==> config.mk <==
export PLATFORM = asap7
export DESIGN_NAME = panel_shifter
export DESIGN_NICKNAME = d
export VERILOG_FILES = /design/src/rtl/panel_shifter.sv
export SDC_FILE = /design/constraint.sdc
export NUM_CORES = 1
export LEC_CHECK = 0
export BUFFER_PORTS_ARGS = -buffer_cell BUFx2_ASAP7_75t_R
export CAP_MARGIN = 10
export CORE_MARGIN = 1.2
export CORE_UTILIZATION = 55
export CORNER = TC
export CTS_CLUSTER_DIAMETER = 40
export CTS_CLUSTER_SIZE = 20
export DETAILED_ROUTE_END_ITERATION = 7
export PLACE_DENSITY = 0.79
export SETUP_SLACK_MARGIN = 30.0
export SYNTH_ARGS = -nofsm -noshare
export SYNTH_HDL_FRONTEND = slang
export SYNTH_SLANG_ARGS = --single-unit
==> constraint.sdc <==
# times in ps, capacitances in fF
create_clock -name clk_in -period 290 [get_ports clk_in]
set_clock_uncertainty 15 [all_clocks]
set_input_delay 87 -clock clk_in [delete_from_list [all_inputs] [get_ports clk_in]]
set_output_delay 87 -clock clk_in [all_outputs]
set_load 3 [all_outputs]
==> src/rtl/panel_shifter.sv <==
// Purpose: scan driver for a HUB75-style LED panel; fetches pixels and shifts them out row by row.
// Latency: rd_addr -> rgb 2 cycles; outputs are registered and trail the internal FSM by one cycle.
// Backpressure: none; free-running once enabled, en is only consulted when a new row is about to start.
//
// Ports:
//   clk_in, rst_in     sole clock; synchronous active-high reset
//   en                 scan enable, sampled at IDLE and at the end of each row
//   rd_addr            frame-buffer read address {row, col}
//   pix_data           {r1,g1,b1,r2,g2,b2}, valid one cycle after rd_addr
//   rgb, sclk, lat     panel colour lines, shift clock, latch
//   oe_n, mux          panel output enable (active low), row address
//   frame_start        one-cycle pulse at the start of row 0 shifting
module panel_shifter #(
    parameter int COL_BITS    = 6,
    parameter int ROW_BITS    = 4,
    parameter int HOLD_CYCLES = 0
) (
    input  logic                         clk_in,
    input  logic                         rst_in,
    input  logic                         en,
    output logic [ROW_BITS+COL_BITS-1:0] rd_addr,
    input  logic [5:0]                   pix_data,
    output logic [5:0]                   rgb,
    output logic                         sclk,
    output logic                         lat,
    output logic                         oe_n,
    output logic [ROW_BITS-1:0]          mux,
    output logic                         frame_start
);
    localparam int HOLD_W = (HOLD_CYCLES > 1) ? $clog2(HOLD_CYCLES) : 1;
    localparam logic [HOLD_W-1:0] HOLD_LAST = HOLD_W'((HOLD_CYCLES > 0) ? HOLD_CYCLES - 1 : 0);

    typedef enum logic [2:0] {IDLE, SHIFT, BLANK, LATCH, HOLD} state_t;

    state_t              state;
    logic [COL_BITS-1:0] col;        // slot index within the row, wraps to 0 entering the extra slot
    logic                tail;       // set during the extra slot COLS that only clocks out the last pixel
    logic                ph;         // 0 = fetch phase, 1 = shift-clock phase (also counts BLANK cycles)
    logic [ROW_BITS-1:0] shift_row;
    logic [HOLD_W-1:0]   hold_cnt;
    logic                latched;    // panel holds real data, so lighting it is allowed

    logic in_shift;
    logic clk_slot;                  // slots 1..COLS carry a shift-clock edge

    assign in_shift = (state == SHIFT);
    assign clk_slot = (col != '0) || tail;

    always_ff @(posedge clk_in) begin
        if (rst_in) begin
            state       <= IDLE;
            col         <= '0;
            tail        <= 1'b0;
            ph          <= 1'b0;
            shift_row   <= '0;
            hold_cnt    <= '0;
            latched     <= 1'b0;
            rd_addr     <= '0;
            rgb         <= '0;
            sclk        <= 1'b0;
            lat         <= 1'b0;
            oe_n        <= 1'b1;
            mux         <= '0;
            frame_start <= 1'b0;
        end else begin
            // Pins describe the cycle the FSM is in now, so they appear one cycle later.
            sclk        <= in_shift && ph && clk_slot;
            lat         <= (state == LATCH);
            oe_n        <= !(latched && (in_shift || state == HOLD));
            frame_start <= in_shift && !ph && !tail && (col == '0) && (shift_row == '0);

            // In the extra slot the address simply holds its last value.
            if (in_shift && !ph && !tail) begin
                rd_addr <= {shift_row, col};
            end
            // pix_data seen here answers the fetch of the previous slot.
            if (in_shift && !ph && clk_slot) begin
                rgb <= pix_data;
            end
            if (state == LATCH) begin
                mux <= shift_row;
            end else if (state == IDLE) begin
                mux <= '0;
            end

            case (state)
                IDLE: begin
                    shift_row <= '0;
                    latched   <= 1'b0;
                    if (en) begin
                        state <= SHIFT;
                        col   <= '0;
                        tail  <= 1'b0;
                        ph    <= 1'b0;
                    end
                end
                SHIFT: begin
                    ph <= !ph;
                    if (ph) begin
                        if (tail) begin
                            state <= BLANK;
                            tail  <= 1'b0;
                        end else begin
                            col <= col + 1'b1;
                            if (col == '1) begin
                                tail <= 1'b1;
                            end
                        end
                    end
                end
                BLANK: begin
                    // Two cycles: ph goes 0 -> 1 -> back to 0 ready for the next row.
                    ph <= !ph;
                    if (ph) begin
                        state <= LATCH;
                    end
                end
                LATCH: begin
                    latched   <= 1'b1;
                    shift_row <= shift_row + 1'b1;
                    if (HOLD_CYCLES > 0) begin
                        state    <= HOLD;
                        hold_cnt <= '0;
                    end else if (en) begin
                        state <= SHIFT;
                    end else begin
                        state     <= IDLE;
                        shift_row <= '0;
                        latched   <= 1'b0;
                    end
                end
                HOLD: begin
                    hold_cnt <= hold_cnt + 1'b1;
                    if (hold_cnt == HOLD_LAST) begin
                        hold_cnt <= '0;
                        if (en) begin
                            state <= SHIFT;
                        end else begin
                            state     <= IDLE;
                            shift_row <= '0;
                            latched   <= 1'b0;
                        end
                    end
                end
                default: state <= IDLE;
            endcase
        end
    end
endmodule

==> flow_summary_export.csv, run 1 <==
group,metric,value,unit
route,postRouteWirelength,487,um
timing,fin_crit,254,ps
die,die_area,89.9,um2
global_route,first_global_vias,1799,
power_and_ir_drop,ir_worst_vdd,2.16,mV
worst_hold_path,hold_path_depth,2,
global_route,global_route.overflow_total,0,
cts,tritoncts.num_buffers,5,
placement,hpwl,359,um
logic_synthesis,synthFlopType,"DFFHQNx1",
timing,final.period_utilization,87.6,%
logic_synthesis,synth_xor_area_share,0.582,%
layout,final_layout_size_suffix_gt1_share,43.9,%
cts,cts.sinks,39,
cts,clock_latency,53,ps
placement,dp_slack,25.7,ps
logic_synthesis,post_synth_and_or_nand_nor_area_fraction,22.0,%
timing,fin_setup_tns,0,ps
logic_synthesis,mappedNetlistArea,27.6,um2
power_and_ir_drop,power.total,0.302,mW
die,fp.coreArea,47.4,um2
power_and_ir_drop,power.share.clock,29.5,%
timing,slew_viol_final,0,
placement,finalWeightedCongestion,0.483,
logic_synthesis,ys_seq_area_share,41.2,%
timing,final_hold_viol_count,0,
power_and_ir_drop,cell_internal_pwr,0.224,mW
global_route,grt_start_max_net_pins,16,
route,drt_pass1_iterations,2,
logic_synthesis,synth.avg_cell_area,0.126,um2
route,detail_route.iter0.violations,45,
die,die-height,9.48,um
route,drt-wirelength-per-cell,1.56,um
die,floorplan.initialDensity,58.2,%
timing,post-route-worst-setup-slack,36.0,ps
cts,cts_root_buf,"BUFx2",
setup_path,startpoint_type,"flop",
timing,max_frequency,3.94,GHz
cts,ctsHtreeMaxLevel,2,
setup_path,critical_path_peak_fanout,3,
layout,multiInputGateArea,13.2,um2
cts,cts_tree,"built",
power_and_ir_drop,power.density_cell_area,9310,nW/um2
global_route,grt.total_usage,7.03,%
placement,placement.io_buffers,32,
setup_path,critPathCaptureType,"primary output",
power_and_ir_drop,power.switching,0.0782,mW
logic_synthesis,synthArstFlopShare,0,%
logic_synthesis,synth-seq-cells,39,
run,maxcap_viol_count,0,
cts,cts.reportedPaths.clkPinSlew,35,ps
power_and_ir_drop,proportion_of_power_drawn_by_combinational_gates,15.4,%
layout,fraction_of_the_core_area_covered_by_cells_at_the_end_of_the_flow,68.5,%
placement,dp.cells,300,
layout,fill_cells,268,
timing,max_slew.worst_pin.slew,66.8,ps
logic_synthesis,synth_warnings,1,
cts,cts.path.max_buffers,2,
route,postRouteAntennaNets,0,
layout,area.growth.synth_to_final,17.7,%
route,vias_per_cell,6.29,
timing,worst_slew_margin_rel,79.1,%
setup_path,crit_type,"flop to primary output",
setup_path,r2r_cells,4,
layout,finalNetCount,270,
layout,layout.area.seq,11.4,um2
worst_hold_path,min-delay-path-class,"input pin to flop",
route,drt_drc_violations_left,0,
die,floorplan.io_pins,33,
logic_synthesis,synth_cell_type_count,29,
timing,report.final.setup_viol,0,
power_and_ir_drop,power_switching_share,25.9,%
logic_synthesis,synthesis.nets,227,
power_and_ir_drop,power_leakage,31.3,nW
logic_synthesis,synth_adder_area_share,0,%
setup_path,cp.required,188,ps
outcome,outcome,"finished, final reports clean",
layout,number_of_standard_cells_in_the_layout_taps_in_and_fillers_out,312,
die,rows,25,
logic_synthesis,postSynthCellCount,218,
die,die_x,9.48,um
global_route,grt_first_pass_wirelength,810,um
setup_path,critical_path_arrival,152,ps
cts,holdBufCountCts,0,
logic_synthesis,synth_comb_area_leader,"compound AO/OA/AOI/OAI gates",
route,dr_total_vias,1963,
power_and_ir_drop,sequentialPowerShare,55.2,%
timing,grt_setup_unrepaired,"yes",
logic_synthesis,synthesized_area_fraction_occupied_by_ao_oa_aoi_and_oai_cells,25.3,%
layout,num_antenna_cells,0,
cells by family (layout without fill, tap and decap cells):
group	count (synthesis)	after routing
AO/OA/AOI/OAI	62	62
XOR/XNOR	1	1
buffers and inverters	51	95
flip-flops	39	39
AND/OR/NAND/NOR	65	65
power groups by stage:
stage / Combinational, mW / Clock (mW) / Sequential [mW]
final: 0.0464 / 0.0891 / 0.167
after global routing: 0.0490 / 0.0938 / 0.167
after CTS: 0.0458 / 0.0898 / 0.167
after detailed placement: 0.0457 / 0 / 0.174
after global placement: 0.0455 / 0 / 0.174
after floorplan: 0.0375 / 0 / 0.173
Yosys cell counts, drive strengths merged (3+ instances only):
| library cell | instances | area [um2] |
|---|---|---|
| DFFHQN | 39 | 11.4 |
| INV | 37 | 1.63 |
| OA211 | 23 | 2.68 |
| NAND2 | 17 | 1.49 |
| AO21 | 15 | 1.31 |
| BUF | 14 | 1.36 |
| AND3 | 9 | 0.802 |
| OA21 | 9 | 0.919 |
| OR2 | 9 | 0.787 |
| AND2 | 8 | 0.700 |
| OAI21 | 6 | 0.700 |
| OR3 | 6 | 0.525 |
| AND4 | 4 | 0.423 |
| NOR2 | 4 | 0.408 |
| AOI21 | 3 | 0.350 |
| OAI22 | 3 | 0.437 |
| OR4 | 3 | 0.306 |
registers in the layout, indices dropped and copies added (netlist names):
name and cells:
col 6, frame_start 1, lat 1, latched 1
mux 4, oe_n 1, ph 1, rd_addr 10
rgb 6, sclk 1, shift_row 4, state 2
tail 1
timing repair:
| action | 4_1_cts | 5_1_grt |
|---|---|---|
| endpoints found under the hold margin | 0 | 0 |
| setup buffers | 0 | 4 |
| endpoints found under the setup margin | 1 | 15 |
| gates resized for setup | 1 | 7 |
layer usage:
metal  wire length (um)  GRT usage (%)
M2                  209           16.8
M3                  222           12.6
M4                   33           2.51
M5                   21           2.56
M6                    0              0
M7                    0              0
stage by stage:
step | area [um2] | hold WS [ps]
after global placement | 31.2 | 44.5
after floorplan | 27.6 | 41.4
after global routing | 32.4 | 32.5
final | 32.4 | 35.3
after detailed placement | 31.2 | 43.2
after CTS | 32.0 | 34.7
layout make-up:
cell class              instances  area share, %
clock buffers                   8           2.20
inverters                      37           5.03
multi-input cells             128           40.8
flip-flops and latches         39           35.1
well taps                      50           4.49
repair buffers                 50           12.4
worst paths after layout:
check,from,to,slack [ps]
worst max-delay path,mux[0]$_SDFFE_PP0P_,mux[0],36
worst min-delay path,rst_in,rd_addr[9]$_SDFFE_PP0P_,35
worst max register to register,col[0]$_SDFFE_PP0P_,rgb[3]$_SDFFE_PP0P_,41
worst min register to register,rd_addr[9]$_SDFFE_PP0P_,rd_addr[9]$_SDFFE_PP0P_,43
critical path, cell delays in order (launching register included):
cell and delay [ps]:
DFFHQNx1 64, INVx1 14, BUFx3 21
cells in the final DEF (no fill, tap or decap):
master     n
NAND2x1   17
AND3x2     2
AND4x1     3
OAI21x1    6
BUFx10     1
AOI211x1   1
OR2x2      9
INVx2      1
DFFHQNx1  37
OR4x1      3
OAI22x1    3
AO21x1    15
DFFHQNx2   2
OR3x1      6
NOR3x1     1
NOR2x2     1
INVx1     36
AND5x1     2
OR5x1      2
OA21x2     9
AOI21x1    3
AND3x1     7
BUFx6f     1
AOI221x1   2
BUFx3     20
AND4x2     1
OA211x2   23
AND2x2     8
BUFx2     36
XNOR2x2    1
NOR2x1     3
No activity file was read; power rests on OpenSTA's default activity.
==> run 2: changes to the inputs <==
--- a/config.mk
+++ b/config.mk
@@ -14,6 +14,7 @@
 export CTS_CLUSTER_SIZE = 20
 export DETAILED_ROUTE_END_ITERATION = 7
 export PLACE_DENSITY = 0.79
+export REMOVE_ABC_BUFFERS = 1
 export SETUP_SLACK_MARGIN = 30.0
 export SYNTH_ARGS = -nofsm -noshare
 export SYNTH_HDL_FRONTEND = slang
==> flow_summary_export.csv, run 2 (synthesized netlist as in run 1, its figures left out) <==
group,metric,value,unit
setup_path,startpoint_type,"flop",
layout,fraction_of_the_core_area_covered_by_cells_at_the_end_of_the_flow,68.1,%
worst_hold_path,min-delay-path-class,"input pin to flop",
power_and_ir_drop,power_leakage,31.1,nW
die,die_area,89.9,um2
cts,cts_root_buf,"BUFx2",
cts,cts.sinks,39,
cts,tritoncts.num_buffers,5,
setup_path,critical_path_peak_fanout,3,
global_route,grt.total_usage,6.91,%
cts,cts.path.max_buffers,2,
global_route,grt_util_m4,2.51,%
layout,mostFrequentLayoutCell,"DFFHQNx1",
route,postRouteWirelength,477,um
die,rows,25,
die,floorplan.initialDensity,58.2,%
layout,number_of_standard_cells_in_the_layout_taps_in_and_fillers_out,309,
layout,layout_common_cells,"37 x DFFHQNx1, 36 x INVx1, 35 x BUFx2, 23 x OA211x2, 17 x NAND2x1",
timing,final_hold_viol_count,0,
power_and_ir_drop,ir_worst_vdd,1.98,mV
placement,placement.io_buffers,32,
run,maxcap_viol_count,0,
setup_path,critPathCaptureType,"primary output",
global_route,grt_use_m3,12.2,%
setup_path,crit_type,"flop to primary output",
route,postRouteAntennaNets,0,
placement,finalWeightedCongestion,0.513,
layout,largest_register_ff_count,10,
placement,dp.cells,297,
cts,ctsHtreeMaxLevel,2,
die,floorplan.io_pins,33,
layout,reg_with_most_ffs,"rd_addr",
route,drt_pass1_iterations,3,
layout,num_antenna_cells,0,
timing,max_frequency,3.91,GHz
layout,fin_area,32.3,um2
global_route,global_route.overflow_total,0,
timing,post-route-worst-setup-slack,34.5,ps
placement,postPlaceCellArea,31.0,um2
die,fp.coreArea,47.4,um2
timing,fin_setup_tns,0,ps
cts,cts.reportedPaths.clkPinSlew,34,ps
die,die_x,9.48,um
layout,largest_registers,"rd_addr (10), col (6), rgb (6)",
timing,final.period_utilization,88.1,%
layout,final_layout_size_suffix_gt1_share,42.9,%
global_route,grt.busiest_layer,"M2",
die,die-height,9.48,um
route,detail_route.iter0.violations,49,
route,drt-wirelength-per-cell,1.54,um
timing,worst_slew_margin_rel,73.6,%
setup_path,critical_path_arrival,153,ps
outcome,outcome,"finished, final reports clean",
layout,area.growth.synth_to_final,17.0,%
setup_path,cp.required,188,ps
timing,worst_hold_slack,46.0,ps
layout,finalNetCount,268,
cts,cts_tree,"built",
placement,dp_slack,17.2,ps
route,drt_drc_violations_left,0,
global_route,global_route.usage.m2,17.0,%
global_route,grt_start_max_net_pins,20,
global_route,grt_first_pass_wirelength,802,um
cts,holdBufCountCts,0,
timing,report.final.setup_viol,0,
power_and_ir_drop,power.total,0.299,mW
route,dr_total_vias,1978,
cts,clock_latency,52,ps
placement,hpwl,359,um
route,vias_per_cell,6.40,
timing,grt_setup_unrepaired,"yes",
global_route,first_global_vias,1800,
timing,fin_crit,255,ps
timing,max_slew.worst_pin.slew,84.4,ps
timing,slew_viol_final,0,
power_and_ir_drop,power.density_cell_area,9270,nW/um2
[run 2: layout make-up]
| cell class | count | area (um2) |
|---|---|---|
| clock buffer | 7 | 0.685 |
| multi-input combinational | 128 | 13.2 |
| timing repair buffer | 48 | 3.88 |
| tap | 50 | 1.46 |
| sequential | 39 | 11.4 |
| fill | 273 | 15.1 |
| inverter | 37 | 1.63 |
[run 2: what timing repair did]
| action | 4_1_cts | 5_1_grt |
|---|---|---|
| pin swaps | 0 | 0 |
| setup buffers | 2 | 3 |
| endpoints found under the setup margin | 4 | 11 |
| cloned | 0 | 0 |
| gates resized for setup | 1 | 3 |
[run 2: path summary, 6_finish.rpt]
| path | from | endpoint | slack (ps) | depth (start not counted) |
|---|---|---|---|---|
| hold / removal | pix_data[0] | rgb[0]$_SDFFE_PP0P_ | 46 | 2 |
| setup reg to reg | ph$_SDFFE_PP0P_ | rd_addr[3]$_SDFFE_PP0P_ | 39 | 4 |
| hold reg to reg | latched$_SDFFE_PP0P_ | oe_n$_SDFF_PP1_ | 51 | 1 |
| setup / recovery | mux[0]$_SDFFE_PP0P_ | mux[0] | 35 | 2 |
[run 2: where the power goes]
group	switching [mW]	internal [mW]	total [mW]	leakage (nW)
logic	0.0245	0.0205	0.0451	21.6
registers	0.00299	0.165	0.168	8.71
clock network	0.0484	0.0382	0.0866	0.784
[run 2: worst max-delay path, stage by stage, from the launching register on]
cell and delay, ps:
DFFHQNx1 66, INVx1 14, BUFx3 21
[run 2: metal layers]
metal	vias up	routed length [um]
M7	-	0
M6	0	0
M5	0	13
M4	21	51
M3	115	206
M2	1024	205
M1	818	-
==> run 3: changes to the inputs <==
--- a/config.mk
+++ b/config.mk
@@ -7,6 +7,7 @@
 export LEC_CHECK = 0
 export BUFFER_PORTS_ARGS = -buffer_cell BUFx2_ASAP7_75t_R
 export CAP_MARGIN = 10
+export CORE_ASPECT_RATIO = 1.5
 export CORE_MARGIN = 1.2
 export CORE_UTILIZATION = 55
 export CORNER = TC
==> flow_summary_export.csv, run 3 (synthesized netlist as in run 1, its figures left out) <==
group,metric,value,unit
outcome,outcome,"finished, final reports clean",
layout,reg_with_most_ffs,"rd_addr",
layout,mostFrequentLayoutCell,"DFFHQNx1",
route,detail_route.iter0.violations,51,
setup_path,startpoint_type,"flop",
placement,dp_slack,15.9,ps
cts,ctsHtreeMaxLevel,2,
route,dr_wl_m3,265,um
timing,report.final.setup_viol,0,
cts,cts.reportedPaths.clkPinSlew,36,ps
global_route,global_route.overflow_total,0,
placement,finalWeightedCongestion,0.460,
die,die_x,8.18,um
setup_path,cp.required,188,ps
timing,final_hold_viol_count,0,
layout,largest_registers,"rd_addr (10), col (6), rgb (6)",
route,drt-wirelength-per-cell,1.52,um
cts,cts_root_buf,"BUFx2",
layout,finalNetCount,270,
run,maxcap_viol_count,0,
placement,placement.io_buffers,32,
cts,cts.sinks,39,
route,dr_total_vias,1969,
die,floorplan.initialDensity,57.5,%
timing,grt_setup_unrepaired,"yes",
layout,num_antenna_cells,0,
timing,slew_viol_final,0,
route,postRouteWirelength,491,um
route,postRouteAntennaNets,0,
die,floorplan.io_pins,33,
power_and_ir_drop,ir_worst_vdd,5.24,mV
cts,cts_tree,"built",
route,detailroute.wirelength.m4,28,um
layout,fill_cells,276,
cts,clock_latency,54,ps
cts,holdBufCountCts,0,
timing,max_slew.worst_pin.slew,78.1,ps
placement,hpwl,378,um
global_route,first_global_vias,1890,
cts,cts.path.max_buffers,2,
setup_path,crit_type,"flop to primary output",
setup_path,critPathCaptureType,"primary output",
die,die_area,90.6,um2
setup_path,critical_path_peak_fanout,2,
die,rows,31,
setup_path,critical_path_arrival,156,ps
timing,post-route-worst-setup-slack,32.5,ps
power_and_ir_drop,power.total,0.297,mW
global_route,grt.total_usage,7.00,%
layout,area.growth.synth_to_final,18.3,%
global_route,grt_first_pass_wirelength,815,um
route,drt_drc_violations_left,0,
timing,final.period_utilization,88.8,%
route,vias_per_cell,6.08,
route,detail_route.wirelength.m2,171,um
die,fp.coreArea,47.9,um2
timing,fin_crit,258,ps
layout,largest_register_ff_count,10,
timing,max_frequency,3.88,GHz
cts,tritoncts.num_buffers,5,
layout,layout_common_cells,"39 x DFFHQNx1, 37 x BUFx2, 36 x INVx1, 23 x OA211x2, 19 x BUFx3",
route,drt_pass1_iterations,3,
power_and_ir_drop,power.density_cell_area,9100,nW/um2
timing,fin_setup_tns,0,ps
timing,worst_hold_slack,44.3,ps
die,die-height,11.1,um
layout,fraction_of_the_core_area_covered_by_cells_at_the_end_of_the_flow,68.1,%
worst_hold_path,min-delay-path-class,"input pin to flop",
global_route,grt_start_max_net_pins,19,
timing,worst_slew_margin_rel,75.6,%
power_and_ir_drop,power_leakage,30.9,nW
layout,final_layout_size_suffix_gt1_share,42.7,%
[run 3: changes by cell type in the layout (fill, tap and decap cells not counted), sizes merged]
cell	delta
BUF	+3
[run 3: worst paths after layout]
check                         from  slack, ps  cells past startpoint                 endpoint
max            mux[1]$_SDFFE_PP0P_         32                      2                   mux[1]
min                    pix_data[2]         44                      2      rgb[2]$_SDFFE_PP0P_
max reg2reg  state[0]$_SDFFE_PP0P_         35                      5  rd_addr[4]$_SDFFE_PP0P_
min reg2reg   latched$_SDFFE_PP0P_         50                      1          oe_n$_SDFF_PP1_
[run 3: power breakdown]
part,switching [mW],leakage (nW),internal (mW)
sequential,0.00300,8.60,0.164
clock,0.0510,0.682,0.0334
combinational,0.0247,21.6,0.0205
total,0.0787,30.9,0.218
[run 3: final cells by class]
type,count,area (um2),share of cell area (%)
timing repair buffer,50,3.92,12.0
clock buffer,8,0.671,2.06
inverter,37,1.63,5.01
multi-input combinational,128,13.2,40.5
tap,62,1.81,5.54
sequential,39,11.4,34.9
[run 3: stage by stage]
step | instances | area, um2
2_1_floorplan | 204 | 26.2
3_3_place_gp | 311 | 31.5
3_5_place_dp | 311 | 31.5
4_1_cts | 319 | 32.2
5_1_grt | 324 | 32.6
6_report | 324 | 32.6
[run 3: repair_timing]
item / 4_1_cts / 5_1_grt
endpoints found under the hold margin: 0 / 0
setup endpoints to repair: 1 / 5
setup buffers: 0 / 5
resized for setup: 1 / 0
[run 3: metal layers]
metal	up-vias	global-route usage [%]	share of wire [%]
M1	823	-	-
M2	1039	12.8	35
M3	78	15.7	54
M4	29	2.18	5.7
M5	0	3.19	5.1
M6	0	0	0
M7	-	0	0
[run 3: critical path, stage by stage, from the launching register on]
cell,delay [ps]
DFFHQNx1,61
INVx1,16
BUFx2,25
